[config.mk]
export PLATFORM = ihp-sg13g2
export DESIGN_NAME = counter
export DESIGN_NICKNAME = d
export VERILOG_FILES = /design/src/rtl/counter_pkg.sv /design/src/rtl/counter.sv
export SDC_FILE = /design/constraint.sdc
export NUM_CORES = 1
export LEC_CHECK = 0
export BUFFER_PORTS_ARGS = -buffer_cell sg13g2_buf_4
export CORE_AREA = 25 25 88 91
export DETAILED_ROUTE_END_ITERATION = 12
export DIE_AREA = 0 0 113 116
export SLEW_MARGIN = 15
export SYNTH_ARGS = -nofsm -noshare
export SYNTH_HDL_FRONTEND = slang
export SYNTH_SLANG_ARGS = --single-unit
[constraint.sdc]
create_clock -name clk -period 1.19 [get_ports clk]
set_clock_uncertainty 0.2 [all_clocks]
set_input_delay 0.0595 -clock clk [delete_from_list [all_inputs] [get_ports clk]]
set_output_delay 0.0595 -clock clk [all_outputs]
set_load 0.02 [all_outputs]
[src/rtl/counter_pkg.sv]
// Shared constants and helpers for the loadable up-counter.
// Holds the default width and the all-ones maximum count helper.
package counter_pkg;

  localparam int DEFAULT_WIDTH = 8;

  // Largest value a w-bit counter holds (2^w - 1), valid for w in 1..32.
  function automatic logic [31:0] max_count(input int unsigned w);
    return 32'hFFFF_FFFF >> (32 - w);
  endfunction

endpackage

[src/rtl/counter.sv]
// Loadable up-counter with a registered one-cycle wrap flag.
// Define COUNTER_ASSERT_EN to compile in concurrent protocol checks.
module counter
  import counter_pkg::*;
#(
  parameter int WIDTH = DEFAULT_WIDTH
) (
  input  logic             clk,
  input  logic             rst_n,
  input  logic             enable,
  input  logic             load,
  input  logic [WIDTH-1:0] load_value,
  output logic [WIDTH-1:0] count,
  output logic             overflow
);

  localparam logic [WIDTH-1:0] MAX_CNT = WIDTH'(max_count(WIDTH));

  logic [WIDTH-1:0] r_count;
  logic             r_overflow;
  logic             w_at_max;

  // Wrap happens only when an increment leaves the all-ones value.
  always_comb w_at_max = (r_count == MAX_CNT);

  // Count register: load beats increment beats hold; flag marks wraps.
  always_ff @(posedge clk or negedge rst_n) begin
    if (!rst_n) begin
      r_count    <= '0;
      r_overflow <= 1'b0;
    end else if (load) begin
      r_count    <= load_value;
      r_overflow <= 1'b0;
    end else if (enable) begin
      r_count    <= r_count + 1'b1;
      r_overflow <= w_at_max;
    end else begin
      r_overflow <= 1'b0;
    end
  end

  assign count    = r_count;
  assign overflow = r_overflow;

`ifdef COUNTER_ASSERT_EN
  a_load : assert property (
    @(posedge clk) disable iff (!rst_n)
    load |=> (count == $past(load_value))
  );

  a_incr : assert property (
    @(posedge clk) disable iff (!rst_n)
    (!load && enable) |=>
      (count == WIDTH'($past(count) + 1'b1))
  );

  a_hold : assert property (
    @(posedge clk) disable iff (!rst_n)
    (!load && !enable) |=> (count == $past(count))
  );

  a_ovf_pulse : assert property (
    @(posedge clk) disable iff (!rst_n)
    overflow |=> !overflow
  );

  a_no_x : assert property (
    @(posedge clk) disable iff (!rst_n)
    !$isunknown({count, overflow})
  );
`endif

endmodule

Word level (Yosys, flattened, before mapping)
Cells that the tools add are included.
Storage, ports and cells
  register bits after elaboration: 9
  bits of input ports: 12
  output and inout port bits: 9
  logic and storage cells: 9
Cells by class
  add/sub/neg operators: 1
  equality and inequality tests: 1
  muxes and demuxes: 4
  reductions and logical operators: 1
Operators by type and width (count)
  $mux 8: 2
  $add 8x1->8 const B: 1
  $eq 8x8->1 const B: 1
  $mux 1: 2
  $reduce_bool 2->1: 1

Longest topological paths before layout
Gate-level depths: netlist (run 1).
  depth after elaboration: 3
  gate-level depth with buffers: 4
  gate-level depth less buffers: 3

Worst setup path before layout (run 1)
No wires, ideal clock.
  path kind: flip-flop to flip-flop
  from: reg r_count[1], in the netlist count[1]
  to: reg r_count[7], in the netlist count[7]
  library setup time: 0.121 ns
  arrival time: 0.728 ns
  required time: 0.869 ns
  slack: 0.141 ns
  stages on the path, launching flop included: 5
  path buffers: 1
  period minus slack after synthesis: 1.049 ns
  cell sequence: dfrbpq_1 nand4_1 buf_4 or4_1 nand3_1
On the way
  cells in the longest elaborated chain, start to end: 3
Ends and longest elaborated chain
  from (decl): line counter.sv:19  | logic [WIDTH-1:0] r_count;
  from (signal assigned): line counter.sv:32  | r_count <= load_value;
  from (signal assigned): line counter.sv:35  | r_count <= r_count + 1'b1;
  $add 8x1->8: line counter.sv:35
  $mux 8: line counter.sv:34  | end else if (enable) begin
  $mux 8: line counter.sv:31  | end else if (load) begin
Every way passes these cells. The select of a mux whose other input is x is not followed.
A chain may end at the register's enable or synchronous reset.

Worst setup path after layout (run 1)
  from: in load_value[0]
  to: reg r_count[0], in the netlist count[0]
On the way
  cells in the longest elaborated chain, start to end: 1
Ends and longest elaborated chain
  from (decl): line counter.sv:12  | input logic [WIDTH-1:0] load_value,
  $mux 8: line counter.sv:31
Every way passes these cells.

==> qor.csv, run 1 <==
stage,metric,value,unit
placed_design,placed inst area,1181,sq um
drt,Pre-Repair DR Iteration Count,4,
global_routing,initial antenna violation count,0,
layout,Diodes inserted,0,
clock_tree,TritonCTS clock tree,done,
global_routing,total grt overflow,0,
clock_tree,# H-tree levels,1,
drt,Vias/cell,5.041,
worst_setup_path,Crit Path Class,in -> reg,
worst_setup_path,required time worst endpoint,1.04,ns
pwr,peak supply drop,3818,uV
floorplan,total core area,4010,sq um
layout,Register Area,442.7,sq um
drt,Vias,489,
sta,fin crit share,93.61,%
layout,# fillers,264,
layout,ratio of cells with drive above 1 in the final layout,25.77,%
drt,Metal2 wire length,1.162,mm
worst_setup_path,CP startpoint kind,input port,
floorplan,num rows,17,
sta,max-fanout violation count,0,
sta,RSZ-0062 raised after global routing,no,
worst_setup_path,crit path DAT,0.96,ns
floorplan,die width,113,microns
sta,Fin Setup TNS,0,ns
sta,Final Hold Fails,0,
flow_run,max-cap violations,0,
clock_tree,total CTS buffers,3,
floorplan,Initial Utilization,21.90,%
floorplan,Die Y,116,microns
drt,DR WL Metal4,0,microns
yosys,register bit total from synthesis,9,
sta,fmax,897.7,MHz
drt,WL/cell,21.37,microns
clock_tree,Worst-path clk slew,0.06,ns
drt,final WL,2.073,mm
placed_design,GPL Wtd Cong,0.5114,
global_routing,GR peak layer,Metal2,
sta,final setup fails,0,
layout,Finished Cell Area,1450,sq um
global_routing,gr usage total,2.270,%
global_routing,largest net degree at the start of global routing,9,
floorplan,die area,13110,sq um
floorplan,Top Ports,21,
sta,hold_ws,0.02105,ns
clock_tree,worst skew pair latency,0.16,ns
floorplan,tap cell count,0,
sta,Rel. slew slack,90.12,%
layout,area of the multi-input gates,393.7,sq um
yosys,sequential fraction of the synthesis area,50.21,%
yosys,unique cell type count in the Yosys netlist,16,
layout,Layout Nets,110,
yosys,Post-Synthesis Cells,54,
worst_setup_path,worst-path fanout max,1,
drt,drt drc,0,
sta,minimum clock period,1.114,ns
pwr,Power Dens Cells,512.2,nW/um^2
clock_tree,CTS Root Buffer Type,buf_2,
global_routing,number of global-route vias before repair,541,
clock_tree,clock buffer depth,2,
worst_hold_path,worst min path class,in -> reg,
drt,initial DRC count,36,
worst_setup_path,Setup crit end kind,flip-flop,
global_routing,GR Layer Usage Metal4,0,%
clock_tree,Sink Count,9,
sta,Worst-Margin Slew,0.2477,ns
global_routing,first-pass GRT wire length,3.254,mm
drt,Metal3 routed WL,910,microns
global_routing,global routing usage on Metal2,5.591,%
yosys,synthesized area,878.2,sq um
yosys,Synth Area per Inst,16.26,sq um
pwr,leakage power,169.6,nW
global_routing,GR Util Metal3,3.667,%
sta,max-slew violations,0,
drt,remaining antenna violation count after routing,0,
outcome,status,completed,
placed_design,input/output buffers,20,
placed_design,hpwl dp,1.632,mm
yosys,warnings from Yosys,1,
yosys,syn nets,66,
layout,synthesis-to-layout area growth,65.08,%
[power by group]
part | switching [mW] | total (mW) | internal (mW)
Clock | 0.0652 | 0.118 | 0.0526
Sequential | 0.0214 | 0.461 | 0.440
Combinational | 0.0656 | 0.164 | 0.0981
Total | 0.152 | 0.743 | 0.590
[cells by family after synthesis]
group,count (synthesis),share of synthesized area [%]
flops,9,50.21
compound gates,9,9.500
buf+inv,5,4.959
xor+xnor,4,6.612
simple gates,27,28.72
[sequential cells by signal, indices dropped and copies added, names as in the netlist]
| name | cells |
|---|---|
| overflow | 1 |
| count | 8 |
[worst max-delay path, stage by stage]
cell	delay [ns]
dlygate4sd3_1	0.35
buf_4	0.09
nand2_1	0.05
o21ai_1	0.04
dlygate4sd3_1	0.38
[cell usage after synthesis]
cell type / n / area (sq um)
dfrbpq_1: 9 / 440.9
nor4_1: 1 / 10.89
nor2_1: 1 / 7.258
buf_2: 2 / 18.14
inv_1: 2 / 10.89
buf_4: 1 / 14.52
nand2_1: 9 / 65.32
xor2_1: 2 / 29.03
nand3_1: 6 / 54.43
xnor2_1: 2 / 29.03
o21ai_1: 8 / 72.58
nor2b_1: 4 / 36.29
a22oi_1: 1 / 10.85
nand2b_1: 1 / 9.072
or4_1: 4 / 58.06
nand4_1: 1 / 10.89
[cell type report]
type	count	area share [%]
Timing Repair Buffer	42	39.30
Sequential cell	9	30.54
Clock inverter	1	0.3755
Inverter	2	0.7509
Clock buffer	3	1.877
Multi-Input combinational cell	40	27.16
[path summary, 6_finish.rpt]
check	start	to	slack [ns]	cells after the start
setup reg to reg	count[0]	count[4]	0.08	5
max in group asynchronous	rst_n	count[7]	0.24	3
hold / removal	load	overflow	0.02	4
setup / recovery	load_value[0]	count[0]	0.08	5
hold reg to reg	count[7]	overflow	0.13	2
min in group asynchronous	rst_n	count[3]	0.24	2
[per-layer routing]
layer	vias up	part of all wire [%]
Metal4	0	0
Metal1	283	-
Metal3	0	44
Metal2	206	56
Metal5	-	0
[placed cells by master, fill, tap and decap left out]
| cell | synthesis | final |
|---|---|---|
| nand4_1 | 1 | 1 |
| dfrbpq_1 | 9 | 8 |
| nand2_1 | 9 | 9 |
| xor2_1 | 2 | 2 |
| nor2b_1 | 4 | 4 |
| o21ai_1 | 8 | 8 |
| dfrbpq_2 | 0 | 1 |
| nand2b_1 | 1 | 1 |
| nand3_1 | 6 | 6 |
| or4_1 | 4 | 4 |
| dlygate4sd3_1 | 0 | 13 |
| buf_2 | 2 | 4 |
| inv_1 | 2 | 3 |
| a22oi_1 | 1 | 1 |
| nor2_1 | 1 | 1 |
| xnor2_1 | 2 | 2 |
| buf_1 | 0 | 8 |
| nor4_1 | 1 | 1 |
| buf_4 | 1 | 20 |
[per-stage QoR]
step,power [mW],cells,util (%),worst slack (ns)
global route,0.7773,97,36.15,0.01318
finish,0.7426,97,36.15,0.07604
floorplan,0.5245,54,-,0.1413
detailed placement,0.6011,77,29.46,0.1019
CTS,0.7474,94,35.57,0.06940
global placement,0.5980,77,29.46,0.1278
[what timing repair did]
item	in CTS	in global routing
endpoints found under the hold margin	9	0
resized for setup	0	1
setup buffers	0	3
setup endpoints to repair	0	2
hold buffers	13	0
(Power assumes the default switching activity.)
==> run 2: changes to the inputs <==
==> constraint.sdc (replaced) <==
create_clock -name clk -period 1.19 [get_ports clk]
set_clock_uncertainty 0.2 [all_clocks]
set_input_delay 0.1785 -clock clk [delete_from_list [all_inputs] [get_ports clk]]
set_output_delay 0.1785 -clock clk [all_outputs]
set_load 0.02 [all_outputs]
==> qor.csv, run 2 (synthesized netlist as in run 1, its figures left out) <==
stage,metric,value,unit,change
placed_design,input/output buffers,20,,unchanged
global_routing,total grt overflow,0,,unchanged
drt,final WL,2.063,mm,was 2.073 mm
sta,RSZ-0062 raised after global routing,no,,unchanged
placed_design,dpl ws,0.06269,ns,was 0.1019 ns
sta,Setup WS post-layout,0.08727,ns,was 0.07604 ns
floorplan,Top Ports,21,,unchanged
floorplan,num rows,17,,unchanged
worst_setup_path,number of buffers and inverters on the critical path,2,,was 3
worst_hold_path,worst min path class,in -> reg,,unchanged
layout,ratio of cells with drive above 1 in the final layout,29.21,%,was 25.77%
worst_setup_path,Setup crit end kind,flip-flop,,unchanged
worst_setup_path,CP startpoint kind,flip-flop,,was input port
floorplan,total core area,4010,sq um,unchanged
clock_tree,# H-tree levels,1,,unchanged
pwr,Power Dens Cells,544.2,nW/um^2,was 512.2 nW/um^2
pwr,leakage power,176.0,nW,was 169.6 nW
clock_tree,TritonCTS clock tree,done,,unchanged
global_routing,first-pass GRT wire length,3.261,mm,was 3.254 mm
pwr,peak supply drop,3457,uV,was 3818 uV
worst_setup_path,slowest CP cell,dfrbpq_2,,was dlygate4sd3_1
layout,most frequent cells in the layout,"21 x buf_4, 9 x nand2_1, 8 x o21ai_1",,"was 20 x buf_4, 13 x dlygate4sd3_1, 9 x nand2_1"
sta,max-slew violations,0,,unchanged
sta,minimum clock period,1.103,ns,was 1.114 ns
layout,max reg flops,8,,unchanged
layout,Diodes inserted,0,,unchanged
outcome,status,completed,,unchanged
global_routing,gr usage total,2.325,%,was 2.270%
layout,"most common cell after layout, fill and taps aside",buf_4,,unchanged
layout,post-layout util,33.30,%,was 36.15%
global_routing,number of global-route vias before repair,490,,was 541
drt,Pre-Repair DR Iteration Count,3,,was 4
global_routing,initial antenna violation count,0,,unchanged
drt,Vias/cell,5.079,,was 5.041
sta,final setup fails,0,,unchanged
drt,remaining antenna violation count after routing,0,,unchanged
worst_setup_path,Crit Path Class,reg -> reg,,was in -> reg
placed_design,GPL Wtd Cong,0.5076,,was 0.5114
flow_run,max-cap violations,0,,unchanged
layout,Layout Nets,102,,was 110
sta,max-fanout violation count,0,,unchanged
sta,hold_ws,0.005611,ns,was 0.02105 ns
floorplan,die width,113,microns,unchanged
clock_tree,Sink Count,9,,unchanged
floorplan,Die Y,116,microns,unchanged
sta,Final Hold Fails,0,,unchanged
clock_tree,worst skew pair latency,0.15,ns,was 0.16 ns
clock_tree,clock buffer depth,2,,unchanged
floorplan,tap cell count,0,,unchanged
layout,synthesis-to-layout area growth,52.07,%,was 65.08%
worst_setup_path,crit path DAT,0.94,ns,was 0.96 ns
sta,fin crit share,92.67,%,was 93.61%
drt,drt drc,0,,unchanged
drt,initial DRC count,56,,was 36
clock_tree,Worst-path clk slew,0.05,ns,was 0.06 ns
worst_setup_path,"CP delay by family, top",simple AND/OR/NAND/NOR gates,,was buffers and inverters
sta,Worst-Margin Slew,0.2302,ns,was 0.2477 ns
clock_tree,total CTS buffers,3,,unchanged
floorplan,Initial Utilization,21.90,%,unchanged
worst_setup_path,Critical Path Max Stage Delay,0.22,ns,was 0.38 ns
drt,WL/cell,23.18,microns,was 21.37 microns
global_routing,largest net degree at the start of global routing,9,,unchanged
sta,fmax,906.8,MHz,was 897.7 MHz
drt,Vias,452,,was 489
sta,Fin Setup TNS,0,ns,unchanged
worst_setup_path,worst-path fanout max,5,,was 1
clock_tree,CTS Root Buffer Type,buf_2,,unchanged
worst_setup_path,required time worst endpoint,1.03,ns,was 1.04 ns
floorplan,die area,13110,sq um,unchanged
sta,Rel. slew slack,90.82,%,was 90.12%
worst_setup_path,CP Cell Sequence,"nand4_1, buf_4, buf_1, or4_1, nand3_1",,"was dlygate4sd3_1, buf_4, nand2_1, o21ai_1, dlygate4sd3_1"
==> run 2: where the power goes <==
part | internal, mW | switching (mW)
Combinational | 0.0837 | 0.0625
Sequential | 0.441 | 0.0227
Clock | 0.0526 | 0.0643
==> run 2: metal layers <==
layer   global-route usage [%]  wire length, microns
Metal5                       0                     0
Metal4                       0                     0
Metal3                   3.695                   880
Metal2                   5.802                  1183
==> run 2: worst paths after layout <==
kind                            endpoint  slack [ns]           from  cells after the start
min in group asynchronous       count[3]        0.36          rst_n                      2
max in group asynchronous       count[5]        0.14          rst_n                      3
worst min register to register  overflow        0.13       count[7]                      2
worst max-delay path            count[7]        0.09       count[0]                      5
worst max register to register  count[7]        0.09       count[0]                      5
worst min-delay path            count[5]       0.006  load_value[5]                      3
==> run 2: area by class of cell <==
type	count	area (sq um)
Timing Repair Buffer	34	453.6
Sequential cell	9	444.5
Multi-Input combinational cell	40	393.7
Clock inverter	1	5.443
Clock buffer	3	27.22
Fill cell	267	2674
Inverter	2	10.89
==> run 2: per-stage QoR <==
step	cell area (sq um)	instances	total power [mW]
final	1335	89	0.7267
after global routing	1335	89	0.7669
after CTS	1301	86	0.7272
after detailed placement	1187	77	0.6010
after global placement	1187	77	0.5986
after floorplan	878.2	54	0.5245
==> run 2: repair_timing <==
action / CTS / global route
setup buffers: 0 / 2
resized for setup: 0 / 2
hold buffers: 5 / 1
hold endpoints to repair: 5 / 1
setup endpoints to repair: 0 / 1
==> run 2: worst min-delay path: cells and delay by family <==
family	cells	cell delay, ns
buffers and inverters	1	0.06
AND/OR/NAND/NOR	2	0.09
==> run 3: changes to the inputs <==
--- a/config.mk
+++ b/config.mk
@@ -7,6 +7,7 @@
 export LEC_CHECK = 0
 export BUFFER_PORTS_ARGS = -buffer_cell sg13g2_buf_4
 export CORE_AREA = 25 25 88 91
+export CTS_BUF_LIST = sg13g2_buf_8
 export DETAILED_ROUTE_END_ITERATION = 12
 export DIE_AREA = 0 0 113 116
 export SLEW_MARGIN = 15
==> constraint.sdc (replaced) <==
create_clock -name clk -period 0.9 [get_ports clk]
set_clock_uncertainty 0.2 [all_clocks]
set_input_delay 0.135 -clock clk [delete_from_list [all_inputs] [get_ports clk]]
set_output_delay 0.135 -clock clk [all_outputs]
set_load 0.02 [all_outputs]
==> qor.csv, run 3 (synthesized netlist as in run 1, its figures left out) <==
stage,metric,value,unit,change
outcome,status,finished with violations,,was completed
outcome,failing checks,setup timing,,
drt,Metal2 wire length,1.241,mm,was 1.183 mm
pwr,Power Dens Cells,789.4,nW/um^2,was 544.2 nW/um^2
clock_tree,CTS Root Buffer Type,buf_8,,was buf_2
worst_setup_path,Setup crit end kind,flip-flop,,unchanged
layout,most frequent cells in the layout,"22 x buf_4, 15 x buf_1, 9 x nand2_1",,"was 21 x buf_4, 9 x nand2_1, 8 x o21ai_1"
global_routing,total grt overflow,0,,unchanged
drt,drt drc,0,,unchanged
sta,minimum clock period,1.035,ns,was 1.103 ns
sta,fin crit share,115.0,%,was 92.67%
placed_design,hpwl dp,1.736,mm,
layout,synthesis-to-layout area growth,71.07,%,was 52.07%
floorplan,num rows,17,,unchanged
clock_tree,Worst-path clk slew,0.02,ns,was 0.05 ns
placed_design,dpl ws,-0.1488,ns,was 0.06269 ns
pwr,leakage power,168.5,nW,was 176.0 nW
worst_setup_path,"setup slack, reg-to-reg",-0.13,ns,was 0.09 ns
worst_setup_path,CP Cell Sequence,"nand4_1, buf_4, buf_1, or4_1, nand3_1",,unchanged
drt,Vias,496,,was 452
sta,fmax,966.5,MHz,was 906.8 MHz
drt,remaining antenna violation count after routing,0,,unchanged
sta,final setup fails,7,,was 0
floorplan,tap cell count,0,,unchanged
sta,max-fanout violation count,0,,unchanged
drt,Metal3 routed WL,854,microns,was 880 microns
sta,max-slew violations,0,,unchanged
worst_setup_path,required time worst endpoint,0.70,ns,was 1.03 ns
drt,initial DRC count,28,,was 56
layout,"non-filler cells, final",100,,was 89
worst_setup_path,Critical Path Max Stage Delay,0.18,ns,was 0.22 ns
pwr,peak supply drop,5512,uV,was 3457 uV
global_routing,largest net degree at the start of global routing,8,,was 9
drt,final WL,2.105,mm,was 2.063 mm
worst_hold_path,worst hold start,load_value[6],,was load_value[5]
placed_design,GPL Wtd Cong,0.5034,,was 0.5076
layout,"most common cell after layout, fill and taps aside",buf_4,,unchanged
floorplan,die width,113,microns,unchanged
global_routing,first-pass GRT wire length,3.398,mm,was 3.261 mm
clock_tree,# H-tree levels,1,,unchanged
worst_setup_path,"CP delay by family, top",simple AND/OR/NAND/NOR gates,,unchanged
global_routing,gr usage total,2.348,%,was 2.325%
sta,Rel. slew slack,92.94,%,was 90.82%
sta,hold_ws,0.005244,ns,was 0.005611 ns
worst_setup_path,CP startpoint kind,flip-flop,,unchanged
clock_tree,total CTS buffers,3,,unchanged
worst_setup_path,crit path from,count[0],,unchanged
layout,ratio of cells with drive above 1 in the final layout,36.00,%,was 29.21%
clock_tree,worst skew pair latency,0.12,ns,was 0.15 ns
drt,DR WL Metal4,8,microns,was 0 microns
sta,RSZ-0062 raised after global routing,yes,,was no
floorplan,Top Ports,21,,unchanged
drt,WL/cell,21.05,microns,was 23.18 microns
sta,Final Hold Fails,0,,unchanged
flow_run,max-cap violations,0,,unchanged
clock_tree,Sink Count,9,,unchanged
worst_setup_path,reg-to-reg critical path startpoint,count[0],,unchanged
layout,Layout Nets,113,,was 102
placed_design,Placed Cells incl. Taps,88,,was 77
drt,top sig layer,Metal4,,was Metal3
worst_setup_path,worst-path fanout max,5,,unchanged
worst_setup_path,number of buffers and inverters on the critical path,2,,unchanged
sta,Worst-Margin Slew,0.1771,ns,was 0.2302 ns
clock_tree,clock buffer depth,2,,unchanged
layout,max reg flops,8,,unchanged
drt,Vias/cell,4.960,,was 5.079
floorplan,Die Y,116,microns,unchanged
sta,Fin Setup TNS,-0.6450,ns,was 0 ns
floorplan,total core area,4010,sq um,unchanged
worst_hold_path,worst min path class,in -> reg,,unchanged
worst_setup_path,crit path DAT,0.84,ns,was 0.94 ns
floorplan,Initial Utilization,21.90,%,unchanged
sta,Setup WS post-layout,-0.1347,ns,was 0.08727 ns
placed_design,input/output buffers,20,,unchanged
global_routing,initial antenna violation count,0,,unchanged
floorplan,die area,13110,sq um,unchanged
clock_tree,TritonCTS clock tree,done,,unchanged
drt,Pre-Repair DR Iteration Count,4,,was 3
layout,Diodes inserted,0,,unchanged
worst_setup_path,slowest CP cell,dfrbpq_2,,unchanged
worst_setup_path,Crit Path Class,reg -> reg,,unchanged
global_routing,number of global-route vias before repair,515,,was 490
run 3: cell types whose count changed in the layout (fill, tap and decap cells not counted), sizes merged:
cell and delta:
dlygate4sd3 -2, buf +13
run 3: per-stage QoR:
stage | utilization (%) | instance area [sq um] | total power, mW
2_1_floorplan | - | 889.1 | 0.7033
3_3_place_gp | 32.53 | 1305 | 0.8243
3_5_place_dp | 32.53 | 1305 | 0.8293
4_1_cts | 36.43 | 1461 | 1.194
5_1_grt | 37.47 | 1502 | 1.238
6_report | 37.47 | 1502 | 1.186
run 3: final cells by class:
type / instances / area (sq um)
Clock buffer: 3 / 70.76
Clock inverter: 1 / 5.443
Fill cell: 262 / 2508
Inverter: 2 / 10.89
Multi-Input combinational cell: 40 / 404.6
Sequential cell: 9 / 451.8
Timing Repair Buffer: 45 / 558.8
run 3: worst min-delay path, cell delays in order:
cell	delay, ns
buf_4	0.06
nand2_1	0.03
nand3_1	0.06
run 3: worst paths after layout:
check,endpoint,depth (start not counted)
min reg2reg,overflow,2
max in group asynchronous,count[0],2
max reg2reg,count[5],5
max,count[5],5
min in group asynchronous,count[7],1
min,count[6],3
run 3: routing by layer:
layer,vias up,track usage (%)
Metal5,-,0
Metal1,288,-
Metal3,4,3.443
Metal2,204,6.224
Metal4,0,0
run 3: report_power, final:
part	switching, mW	internal (mW)	total (mW)
Clock	0.0964	0.248	0.345
Sequential	0.0152	0.593	0.608
Combinational	0.106	0.128	0.234
run 3: repair_timing:
action	in CTS	in global routing
hold buffers	4	0
gates resized for setup	0	3
setup buffers	2	2
setup endpoints to repair	7	9
hold endpoints to repair	4	0
pin swaps	3	5
